[src/rtl/count_run_arbiter.sv]
// Round-robin arbiter for two requesters sharing one external 4-bit up-counter.
// Optional RUN-phase watchdog abort is compiled in with COUNT_WATCHDOG_EN.
module count_run_arbiter (
  input  logic       clk,
  input  logic       rst,
  input  logic       req0,
  input  logic       req1,
  input  logic [3:0] len0,
  input  logic [3:0] len1,
  input  logic [3:0] cnt_val,
  output logic       cnt_clr,
  output logic       cnt_en,
  output logic       gnt0,
  output logic       gnt1,
  output logic       done0,
  output logic       done1,
  output logic       busy,
  output logic       err
);

  localparam int unsigned LEN_W = 4;

  typedef enum logic [1:0] {
    S_IDLE  = 2'd0,
    S_CLEAR = 2'd1,
    S_RUN   = 2'd2,
    S_DONE  = 2'd3
  } state_t;

  state_t           state_q, state_d;
  logic [1:0]       gnt_q, gnt_d;
  logic [1:0]       done_q, done_d;
  logic [LEN_W-1:0] len_q, len_d;
  logic             owner_q, owner_d;
  logic             prio_q, prio_d;
  logic             clr_q, clr_d;
  logic             busy_q, busy_d;
  logic             win;
  logic             owner_req;
  logic             match;

`ifdef COUNT_WATCHDOG_EN
  localparam int unsigned WD_W = 5;
  localparam logic [WD_W-1:0] WD_LAST = WD_W'(16);
  logic [WD_W-1:0] wd_q, wd_d;
  logic            err_q, err_d;
`endif

  // Favoured requester wins a tie; otherwise the lone requester wins.
  assign win       = (req0 && req1) ? prio_q : req1;
  assign owner_req = owner_q ? req1 : req0;
  assign match     = (cnt_val == len_q);

  // Next-state and next-output logic.
  always_comb begin
    state_d = state_q;
    gnt_d   = gnt_q;
    done_d  = 2'b00;
    len_d   = len_q;
    owner_d = owner_q;
    prio_d  = prio_q;
`ifdef COUNT_WATCHDOG_EN
    wd_d    = '0;
    err_d   = 1'b0;
`endif
    case (state_q)
      S_IDLE: begin
        if (req0 || req1) begin
          owner_d = win;
          len_d   = win ? len1 : len0;
          gnt_d   = win ? 2'b10 : 2'b01;
          state_d = S_CLEAR;
        end
      end
      S_CLEAR: begin
        if (!owner_req) begin
          gnt_d   = 2'b00;
          state_d = S_IDLE;
        end else begin
          state_d = S_RUN;
        end
      end
      S_RUN: begin
        if (!owner_req) begin
          gnt_d   = 2'b00;
          state_d = S_IDLE;
        end else if (match) begin
          gnt_d   = 2'b00;
          done_d  = owner_q ? 2'b10 : 2'b01;
          state_d = S_DONE;
        end
`ifdef COUNT_WATCHDOG_EN
        else if (wd_q == WD_LAST) begin
          gnt_d   = 2'b00;
          err_d   = 1'b1;
          prio_d  = ~owner_q;
          state_d = S_IDLE;
        end else begin
          wd_d = wd_q + WD_W'(1);
        end
`endif
      end
      S_DONE: begin
        prio_d  = ~owner_q;
        state_d = S_IDLE;
      end
      default: state_d = S_IDLE;
    endcase
    clr_d  = (state_d == S_CLEAR);
    busy_d = (state_d != S_IDLE);
  end

  // State and registered outputs.
  always_ff @(posedge clk or negedge rst) begin
    if (!rst) begin
      state_q <= S_IDLE;
      gnt_q   <= 2'b00;
      done_q  <= 2'b00;
      len_q   <= '0;
      owner_q <= 1'b0;
      prio_q  <= 1'b0;
      clr_q   <= 1'b0;
      busy_q  <= 1'b0;
`ifdef COUNT_WATCHDOG_EN
      wd_q    <= '0;
      err_q   <= 1'b0;
`endif
    end else begin
      state_q <= state_d;
      gnt_q   <= gnt_d;
      done_q  <= done_d;
      len_q   <= len_d;
      owner_q <= owner_d;
      prio_q  <= prio_d;
      clr_q   <= clr_d;
      busy_q  <= busy_d;
`ifdef COUNT_WATCHDOG_EN
      wd_q    <= wd_d;
      err_q   <= err_d;
`endif
    end
  end

  // Increment must stop in the very cycle the counter reaches the terminal value.
  assign cnt_en  = (state_q == S_RUN) && !match;
  assign cnt_clr = clr_q;
  assign gnt0    = gnt_q[0];
  assign gnt1    = gnt_q[1];
  assign done0   = done_q[0];
  assign done1   = done_q[1];
  assign busy    = busy_q;
`ifdef COUNT_WATCHDOG_EN
  assign err     = err_q;
`else
  assign err     = 1'b0;
`endif

endmodule
[config.mk]
export PLATFORM = asap7
export DESIGN_NAME = count_run_arbiter
export DESIGN_NICKNAME = d
export VERILOG_FILES = /design/src/rtl/count_run_arbiter.sv
export SDC_FILE = /design/constraint.sdc
export NUM_CORES = 1
export LEC_CHECK = 0
export ABC_AREA = 1
export BUFFER_PORTS_ARGS = -buffer_cell BUFx2_ASAP7_75t_R
export CORE_ASPECT_RATIO = 0.75
export CORE_UTILIZATION = 30
export CORNER = TC
export DETAILED_ROUTE_END_ITERATION = 6
export MAX_ROUTING_LAYER = M5
export SKIP_CTS_REPAIR_TIMING = 1
export SLEW_MARGIN = 15
export SYNTH_ARGS = -nofsm -noshare
export SYNTH_HDL_FRONTEND = slang
export SYNTH_SLANG_ARGS = --single-unit
[constraint.sdc]
# times in ps, capacitances in fF
create_clock -name clk -period 485 [get_ports clk]
set_input_delay 24.25 -clock clk [delete_from_list [all_inputs] [get_ports clk]]
set_output_delay 24.25 -clock clk [all_outputs]
set_load 0.5 [all_outputs]
Yosys cells after proc, flatten, opt, wreduce, memory -nomap -nowiden
Cells that the tools add are included.
{"block": "word_totals", "ff_bits": 14, "input_bits": 16, "out_inout_bits": 8, "word_cells": 44}
{"block": "op_classes", "n_eq_ne": 8, "n_mux": 18, "bitwise": 1, "n_reduce_logical": 9}
{"operator": "two-way mux 2 bit", "n": 13}
{"operator": "one-hot mux 2 bit (4 select lines)", "n": 1}
{"operator": "one-hot mux 2 bit (3 select lines)", "n": 1}
{"operator": "equality test 2 x 1 -> 1 bit, second input constant", "n": 2}
{"operator": "equality test 2 bit, second input constant", "n": 2}
{"operator": "equality test 4 bit", "n": 1}
{"operator": "two-way mux 4 bit", "n": 1}
{"operator": "!= test 2 bit, second input constant", "n": 2}
{"operator": "AND reduction 4 bit", "n": 1}
{"operator": "!= test 3 bit, second input constant", "n": 1}
{"operator": "nonzero test 3 bit", "n": 1}
{"operator": "logical AND 1 bit", "n": 2}
{"operator": "zero test 2 bit", "n": 1}
{"operator": "two-way mux 1 bit", "n": 2}
{"operator": "AND reduction 2 bit", "n": 1}
{"operator": "nonzero test 2 bit", "n": 1}
{"operator": "zero test 1 bit", "n": 1}
{"operator": "logical OR 1 bit", "n": 1}
{"operator": "inverter 1 bit", "n": 1}

Logic depth before layout (Yosys ltp)
Gate-level depths: netlist (run 1).
{"block": "depth", "ltp_word": 5, "mapped_depth": 7, "ltp_nobuf": 7}

Least setup slack after synthesis (run 1)
OpenSTA, ideal clock, no wires.
{"block": "synth_path", "kind": "reg-to-reg", "from": "register state_q[1]", "to": "register len_q[0]", "setup_time_ps": 28.3, "arrival_time_ps": 179.3, "t_required_ps": 456.7, "slack_ps": 277.4, "stages_incl_launch_ff": 6, "path_buffers": 1, "synth_period_minus_slack_ps": 207.6, "cell_sequence": "DFFASRHQNx1 -> NAND2x1 -> AOI21x1 -> BUFx12f -> OAI21x1 -> OAI22x1"}
{"block": "synth_between", "elab_chain_cells": 2}
{"item": "start: declaration", "line": "30", "text": "state_t state_q, state_d;"}
{"item": "start signal: assignment", "line": "129", "text": "state_q <= state_d;"}
{"item": "zero test 2 bit", "line": "66", "text": "case (state_q)"}
{"item": "AND reduction 2 bit (no source line)"}
{"item": "end signal: assignment", "line": "132", "text": "len_q <= len_d;"}
{"item": "end: declaration", "line": "33", "text": "logic [LEN_W-1:0] len_q, len_d;"}
No other way between the ends.
A chain may end at the register's enable or synchronous reset.

Worst setup path in the final report (run 1)
{"block": "layout_path", "from": "register state_q[1]", "to": "register gnt_q[0]"}
{"block": "layout_between", "elab_chain_cells": 3, "elab_cells_between_ends": 9, "classes_between": "eq/ne: 5; mux: 1; reduce/logical: 3"}
{"item": "equality test 2 bit (tied with other cells)", "line": "66"}
{"item": "!= test 3 bit (no source line) (tied with other cells)"}
{"item": "AND reduction 4 bit (no source line)"}
{"item": "end signal: assignment", "line": "130", "text": "gnt_q <= gnt_d;"}
{"item": "end: declaration", "line": "31", "text": "logic [1:0] gnt_q, gnt_d;"}
Several ways; a longest one is shown, not always the timed one.

==> summary.md, run 1 <==
| Metric | Value |
|---|---|
| Launching point of the worst reg2reg path | `state_q[1]` |
| Critical Path Sink Type | `flop` |
| Pin count of the biggest net entering global routing | `15` |
| Overflow after GRT | `0` |
| CP Data Required Time | `521 ps` |
| Switching fraction of total power | `41.5%` |
| Starting Density | `32.1%` |
| Global-route wire length before repair | `343 um` |
| Hold Path Depth | `3` |
| Worst Clk Skew | `3.35 ps` |
| Worst slew pin tran | `149 ps` |
| Ys Warns | `1` |
| Drt total wl | `191 um` |
| Yosys top cell by area | `DFFASRHQNx1` |
| Worst Setup Path Type | `reg2reg` |
| Finished layout cell area | `between 15 and 20 um^2` |
| Setup Slack @ Placement | `237 ps` |
| H-tree lvl count | `1` |
| Routed len/inst | `1.18 um` |
| Status | `completed` |
| Clk sinks | `14` |
| Library cells used by synthesis | `19` |
| Tcrit/Tclk final | `52.0%` |
| Number of global-route vias before repair | `773` |
| Placer Congestion | `just under 0.5` |
| # fillers | `222` |
| Clock power frac | `13.1%` |
| Synthesis-to-layout area growth | `31.2%` |
| Row count | `19` |
| Hpwl dp | `162 um` |
| Die Wd | `9.25 um` |
| DRC | `0` |
| Post-layout minimum cycle time | `252 ps` |
| Reg2Reg Depth | `5` |
| Clk slew on worst S/H paths | `roughly 26 ps` |
| Synthesized area per cell | `0.144 um^2` |
| M2 Use GR | `8.88%` |
| CTS root buf | `BUFx2` |
| Area contributors post-synth | `DFFASRHQNx1, NOR2x1, OAI21x1, XOR2x2, NAND2x2` |
| Most frequent cells in the layout | `BUFx2, DFFASRHQNx1, TIEHIx1, INVx1, NOR2x1` |
| Most common cell after layout, fill and taps aside | `BUFx2` |
| Ports | `24` |
| Residual antenna-violating net count after detailed routing | `0` |
| Worst-path fanout max | `14` |
| Hold slack | `roughly 1.9 ps` |
| GRT Max-Usage Layer | `M2` |
| Final Net Count | `141` |
| Final antenna diode count | `0` |
| Final-report hold violation count | `0` |
| Multi-input logic area | `5.19 um^2` |
| Post-synthesis sequential area ratio | `44.8%` |
| Launch point of the worst hold path | `len1[1]` |
| Final WS setup | `~230 ps` |
| Critical path launch point type | `flop` |
| Share of post-route cells with drive strength above 1 | `42.7%` |
| GRT Util Overall | `5.16%` |
| GR Util M3 | `between 6 and 7%` |
| Total CTS buffers | `3` |
| # setup viols final | `0` |
| Via count | `761` |
| Die H | `7.44 um` |
| Sequential Area | `5.31 um^2` |
| LEAKAGE | `0.00927 uW` |
| Power share of the combinational group | `51.4%` |
| P_sw | `76.5 uW` |
| Power, Total | `~180 uW` |
| Mapped cell area | `11.8 um^2` |
| R2R setup slack | `around 230 ps` |
| Critical Path AT | `288 ps` |
| Die area | `68.8 um^2` |
| First-pass DRT Iterations | `2` |
| Clock Latency Late Sink | `42 ps` |
| Cell count after synthesis | `82` |
| Setup TNS | `0 ps` |
| I/O Buffers | `22` |
| Fmax | `3.96 GHz` |
| Hold EP | `len_q[1]` |
| Core area | `roughly 37 um^2` |
| Clock tree buffer depth | `2` |
| Part of the power in registers | `35.5%` |
| DR iter-0 viols | `5` |
| Max-slew violation count | `0` |
| Cell-internal power | `108 uW` |
| Max cap viols | `0` |
| Worst vdd ir | `2.15 mV` |
| Relative slew slack | `53.6%` |
| CTS tree | `built` |
| Worst min path class | `in2reg` |
| Yosys reg bits | `14` |
| PwrDens | `11900 nW/um^2` |
| GR Layer Usage M4 | `between 1.5 and 2%` |
| Top cell type's share of synthesized area | `44.8%` |
| Vias per cell | `4.70` |
| Unrepaired setup endpoints after global routing | `no` |
| Reg-to-Reg End | `gnt_q[0]` |
| Area post-placement | `14.7 um^2` |
## logic make-up (layout without fill, tap and decap cells)
logic type             Yosys count  count (layout)  synth area share [%]
AO/OA/AOI/OAI                   17              17                  17.0
XOR/XNOR                         4               4                  5.42
buffers and inverters           20              49                  10.6
flip-flops                      14              14                  44.8
other                            2              15                 0.739
AND/OR/NAND/NOR                 25              25                  21.4
## synth_stat cells, drive strengths merged
cell / instances
AND2: 3
NOR2: 12
OAI22: 4
TIEHI: 1
OA21: 2
TIELO: 1
AO21: 2
INV: 17
XOR2: 4
NAND2: 10
DFFASRHQN: 14
OAI21: 7
AOI21: 2
BUF: 3
## final cells by class
| class | count | area share, % |
|---|---|---|
| clock buffers | 4 | 2.54 |
| inverters | 17 | 5.35 |
| multi-input cells | 46 | 33.4 |
| flip-flops and latches | 14 | 34.2 |
| well taps | 38 | 7.14 |
| tie cells | 15 | 4.23 |
| repair buffers | 28 | 13.1 |
## stage by stage
stage | util [%] | instances
floorplan | - | 95
global placement | 39.9 | 152
detailed placement | 39.9 | 152
CTS | 41.0 | 156
global route | 42.1 | 162
finish | 42.1 | 162
## flip-flops by register name, summed over array words and instances (netlist names)
register	cells
owner_q	1
state_q	2
cnt_clr	1
done_q	2
gnt_q	2
busy	1
prio_q	1
len_q	4
## worst max-delay path, cell delays in order (launching register included)
cell,delay (ps)
DFFASRHQNx1,82
NAND2x1,17
AOI21x1,70
NOR2x1,36
AOI21x1,25
OAI21x1,12
## worst max-delay path by stage
stage               start  endpoint  slack (ps)
3_5_place_dp   state_q[1]  gnt_q[1]         237
5_1_grt        state_q[1]  gnt_q[0]         216
3_3_place_gp   state_q[1]   owner_q         241
2_1_floorplan  state_q[1]  len_q[0]         277
4_1_cts        state_q[1]  gnt_q[0]         231
6_report       state_q[1]  gnt_q[0]         233
## metal layers
metal  wire, um  share of wire (%)  vias to the layer above
M1            -                  -                      313
M2           78                 41                      384
M3           78                 41                       41
M4           17                8.9                       23
M5           16                8.4                        0
M6            0                  0                        0
M7            0                  0                        -
## power groups by stage
stage	clock (uW)	sequential (uW)	combinational, uW
after global placement	0	66.4	94.2
after detailed placement	0	66.6	95.1
final	24.2	65.3	94.7
after global routing	25.6	66.6	101
after CTS	24.6	65.6	95.2
after floorplan	0	65.1	87.3
Note: power is estimated with default switching activity, not from simulation.
==> inputs of run 2 (changes only) <==
- clock period: 485 -> 220 ps (I/O delays scaled with it)
==> run 2 against run 1 <==
Net effect: the flow now finishes with violations (negative hold slack, negative setup slack); sequential power increased by 110%; power increased by 140%; global-route usage about the same; critical path type is now reg2out.
==> summary.md, run 2 (synthesis results as in run 1) <==
| Metric | Value |
|---|---|
| Setup TNS | `-3.68 ps` |
| # fillers | `200` |
| Routed M3 length | `84 um` |
| Clk slew on worst S/H paths | `28 ps` |
| Unrepaired setup endpoints after global routing | `yes` |
| Die H | `7.44 um` |
| Critical Path AT | `213 ps` |
| Largest reg by FF count | `len_q` |
| CTS tree | `built` |
| Hpwl dp | `164 um` |
| Failing checks | `negative hold slack, negative setup slack` |
| Share of post-route cells with drive strength above 1 | `49.3%` |
| Critical path launch point type | `flop` |
| Routed len/inst | `1.20 um` |
| Clock tree buffer depth | `2` |
| Sequential Area | `5.31 um^2` |
| Tcrit/Tclk final | `102%` |
| Critical Path Sink Type | `primary output` |
| Most common cell after layout, fill and taps aside | `BUFx2` |
| Max-slew violation count | `0` |
| Placer Congestion | `just over 0.5` |
| # setup viols final | `1` |
| Multi-input logic area | `5.19 um^2` |
| Clk sinks | `14` |
| Die Wd | `around 9.3 um` |
| H-tree lvl count | `1` |
| CP Data Required Time | `209 ps` |
| Routed wl M4 | `14 um` |
| Status | `complete, but fails checks` |
| Fmax | `4.47 GHz` |
| I/O Buffers | `22` |
| Ports | `24` |
| Global-route wire length before repair | `356 um` |
| CTS root buf | `BUFx2` |
| Final WS setup | `-3.68 ps` |
| LEAKAGE | `0.0110 uW` |
| Total CTS buffers | `3` |
| Via count | `862` |
| First-pass DRT Iterations | `2` |
| M2 wire length | `100 um` |
| Core area | `approximately 37 um^2` |
| Max cap viols | `0` |
| Final antenna diode count | `0` |
| Vias per cell | `4.84` |
| Pin count of the biggest net entering global routing | `15` |
| Clock Latency Late Sink | `between 40 and 50 ps` |
| Number of global-route vias before repair | `803` |
| Residual antenna-violating net count after detailed routing | `0` |
| Worst vdd ir | `5.53 mV` |
| Starting Density | `between 30% and 40%` |
| Max reg flops | `4` |
| Drt total wl | `214 um` |
| Relative slew slack | `80.0%` |
| Hold slack | `-0.815 ps` |
| Worst Setup Path Type | `reg2out` |
| Most frequent cells in the layout | `BUFx2, DFFASRHQNx1, TIEHIx1, INVx1, NOR2x1` |
| Power, Total | `447 uW` |
| DR iter-0 viols | `4` |
| Post-layout minimum cycle time | `roughly 220 ps` |
| Final-report hold violation count | `6` |
| Die area | `~70 um^2` |
| Row count | `19` |
| Worst min path class | `in2async` |
| Final Net Count | `between 150 and 200` |
| GRT Util Overall | `5.16%` |
| Overflow after GRT | `0` |
| Worst-path fanout max | `3` |
| Worst slew pin tran | `between 60 and 70 ps` |
| PwrDens | `26500 nW/um^2` |
| Worst Clk Skew | `3.11 ps` |
| Synthesis-to-layout area growth | `42.7%` |
| DRC | `0` |
run 2: stage by stage:
stage               worst slack, ps  utilization [%]  std cells  instance area, um^2
floorplan                      12.4                -         95                 12.4
global placement               12.1             41.0        156                 15.1
detailed placement             11.8             41.0        156                 15.1
CTS                           -7.94             42.1        160                 15.5
global route                  -11.3             45.9        178                 16.9
finish                        -3.68             45.9        178                 16.9
run 2: path summary, 6_finish.rpt:
check                           startpoint         end  slack, ps  depth (start not counted)
worst max-delay path              len_q[2]      cnt_en         -4                          5
worst min-delay path                   rst  state_q[1]       -0.8                          3
worst max register to register    len_q[1]    gnt_q[0]          5                          7
worst min register to register    gnt_q[1]    gnt_q[1]         56                          1
max in group asynchronous              rst  state_q[0]        199                          3
min in group clk                   len1[1]    len_q[1]          2                          4
run 2: worst max-delay path, cell delays in order, from the launching register on:
cell and delay (ps):
DFFASRHQNx1 69, XOR2x2 43, NAND2x2 11, NOR2x2 16, NOR2x1 13, BUFx3 18
run 2: where the power goes:
| part | switching (uW) | total [uW] | internal (uW) | leakage [uW] |
|---|---|---|---|---|
| logic | 132 | 253 | 121 | 0.00821 |
| clock network | 25.8 | 55.0 | 29.2 | 0.000443 |
| registers | 22.7 | 139 | 116 | 0.00233 |
| total | 180 | 447 | 267 | 0.0110 |
run 2: layout make-up:
type	count	share of cell area, %
flip-flops and latches	14	31.4
multi-input cells	46	30.7
repair buffers	44	20.2
well taps	38	6.56
inverters	17	4.92
tie cells	15	3.88
clock buffers	4	2.33
run 2: per-layer routing:
layer	GRT usage [%]	up-vias	share of wire (%)
M7	-	-	0
M6	-	0	0
M5	2.02	0	7.0
M4	1.81	15	6.5
M3	6.57	37	39
M2	9.23	465	47
M1	-	345	-
==> inputs of run 3 (changes only) <==
- CORE_MARGIN: not set -> 2
- clock period: 220 -> 245 ps (I/O delays scaled with it)
==> run 3 against run 2 <==
Net effect: the run now ends clean; design area down 5.0%; core utilization down 2.3 points; sequential power down 6%; combinational power down 24%; worst setup slack better by 22 ps; routed wire length up 5.6%; power down 17%; via count down 7.8%; worst hold slack better by 4.8 ps; largest cell class unchanged; largest power group unchanged.
==> summary.md, run 3 (synthesis results as in run 1) <==
| Metric | Value |
|---|---|
| Status | `completed` |
| Core area | `36.8 um^2` |
| LEAKAGE | `about 0.01 uW` |
| Most common cell after layout, fill and taps aside | `BUFx2` |
| Global-route wire length before repair | `358 um` |
| Critical path launch point type | `flop` |
| Worst Setup Path Type | `reg2out` |
| Worst slew pin tran | `65.8 ps` |
| Final antenna diode count | `0` |
| Final Net Count | `148` |
| Placer Congestion | `0.526` |
| Number of global-route vias before repair | `825` |
| Setup Slack @ Placement | `22.5 ps` |
| Hpwl dp | `182 um` |
| DRC | `0` |
| Overflow after GRT | `0` |
| Total CTS buffers | `3` |
| Via count | `795` |
| Routed len/inst | `around 1.3 um` |
| Final-report hold violation count | `0` |
| Placed insts | `roughly 150` |
| Post-layout minimum cycle time | `227 ps` |
| Non-filler instance count after layout | `169` |
| Hold Path Depth | `4` |
| Synthesis-to-layout area growth | `35.6%` |
| First-pass DRT Iterations | `2` |
| Starting Density | `around 32%` |
| Fmax | `4.40 GHz` |
| Final WS setup | `about 18 ps` |
| CTS tree | `built` |
| Max reg flops | `4` |
| Reg-to-Reg End | `len_q[2]` |
| DR iter-0 viols | `5` |
| PwrDens | `23100 nW/um^2` |
| Worst Clk Skew | `about 3.1 ps` |
| Residual antenna-violating net count after detailed routing | `0` |
| Vias per cell | `4.70` |
| Ports | `24` |
| Max-slew violation count | `0` |
| Unrepaired setup endpoints after global routing | `no` |
| Pin count of the biggest net entering global routing | `15` |
| Drt total wl | `226 um` |
| Launch point of the worst hold path | `len0[1]` |
| Row count | `19` |
| Launching point of the worst reg2reg path | `state_q[1]` |
| Clk slew on worst S/H paths | `around 26 ps` |
| Hold slack | `3.97 ps` |
| Critical Path Sink Type | `primary output` |
| Hold EP | `len_q[1]` |
| Clock tree buffer depth | `2` |
| Worst-path fanout max | `3` |
| Clock Latency Late Sink | `between 40 and 50 ps` |
| GRT Util Overall | `between 3 and 4%` |
| Max cap viols | `0` |
| # setup viols final | `0` |
| Worst min path class | `in2reg` |
| I/O Buffers | `22` |
| H-tree lvl count | `1` |
| Critical Path AT | `between 200 and 250 ps` |
| Reg2Reg Depth | `5` |
| Relative slew slack | `around four fifths` |
| Tcrit/Tclk final | `between 90 and 100%` |
| Clk sinks | `14` |
| CP Data Required Time | `233 ps` |
| CTS root buf | `BUFx2` |
| Die area | `106 um^2` |
| Util after Layout | `43.6%` |
| Die H | `9.44 um` |
| Worst vdd ir | `3.98 mV` |
| Setup TNS | `0 ps` |
| R2R setup slack | `20 ps` |
| Most frequent cells in the layout | `BUFx2, DFFASRHQNx1, TIEHIx1, INVx1, NOR2x1` |
| Largest reg by FF count | `len_q` |
| Die Wd | `11.3 um` |
| Share of post-route cells with drive strength above 1 | `45.8%` |
run 3: cell count changes in the layout (fill, tap and decap cells not counted):
cell / before / now
BUFx6f: 1 / 0
BUFx3: 9 / 1
run 3: worst max path at each step:
stage	from	to	slack [ps]	cells past startpoint
floorplan	state_q[1]	len_q[0]	37	5
global placement	state_q[1]	len_q[0]	27	5
detailed placement	state_q[1]	len_q[0]	22	5
CTS	len_q[3]	cnt_en	15	5
global route	len_q[3]	cnt_en	9	5
finish	len_q[2]	cnt_en	18	5
run 3: metrics by stage:
| stage | instance area [um^2] | total power [uW] |
|---|---|---|
| final | 16.1 | 371 |
| after floorplan | 12.4 | 302 |
| after detailed placement | 14.8 | 323 |
| after CTS | 15.2 | 372 |
| after global routing | 16.1 | 388 |
| after global placement | 14.8 | 321 |
run 3: cell type report:
cell class | instances | area, um^2
Clock buffer | 4 | 0.394
Fill cell | 196 | 20.8
Sequential cell | 14 | 5.31
Timing Repair Buffer | 35 | 2.57
Inverter | 17 | 0.831
Tie cell | 15 | 0.656
Tap cell | 38 | 1.11
Multi-Input combinational cell | 46 | 5.19
run 3: worst max-delay path: stages, from the launching register on:
cell and delay [ps]:
DFFASRHQNx1 70, XOR2x2 42, NAND2x2 11, NOR2x2 17, NOR2x1 12, BUFx2 20
run 3: power breakdown:
group	switching, uW	internal [uW]
combinational	108	85.3
clock	22.1	26.2
sequential	25.0	104
run 3: layer usage:
layer / wire length (um) / vias up / GRT usage (%)
M3: 100 / 37 / 4.70
M6: 0 / 0 / -
M7: 0 / - / -
M1: - / 327 / -
M5: 23 / 0 / 2.84
M2: 88 / 413 / 5.53
M4: 15 / 18 / 0.839
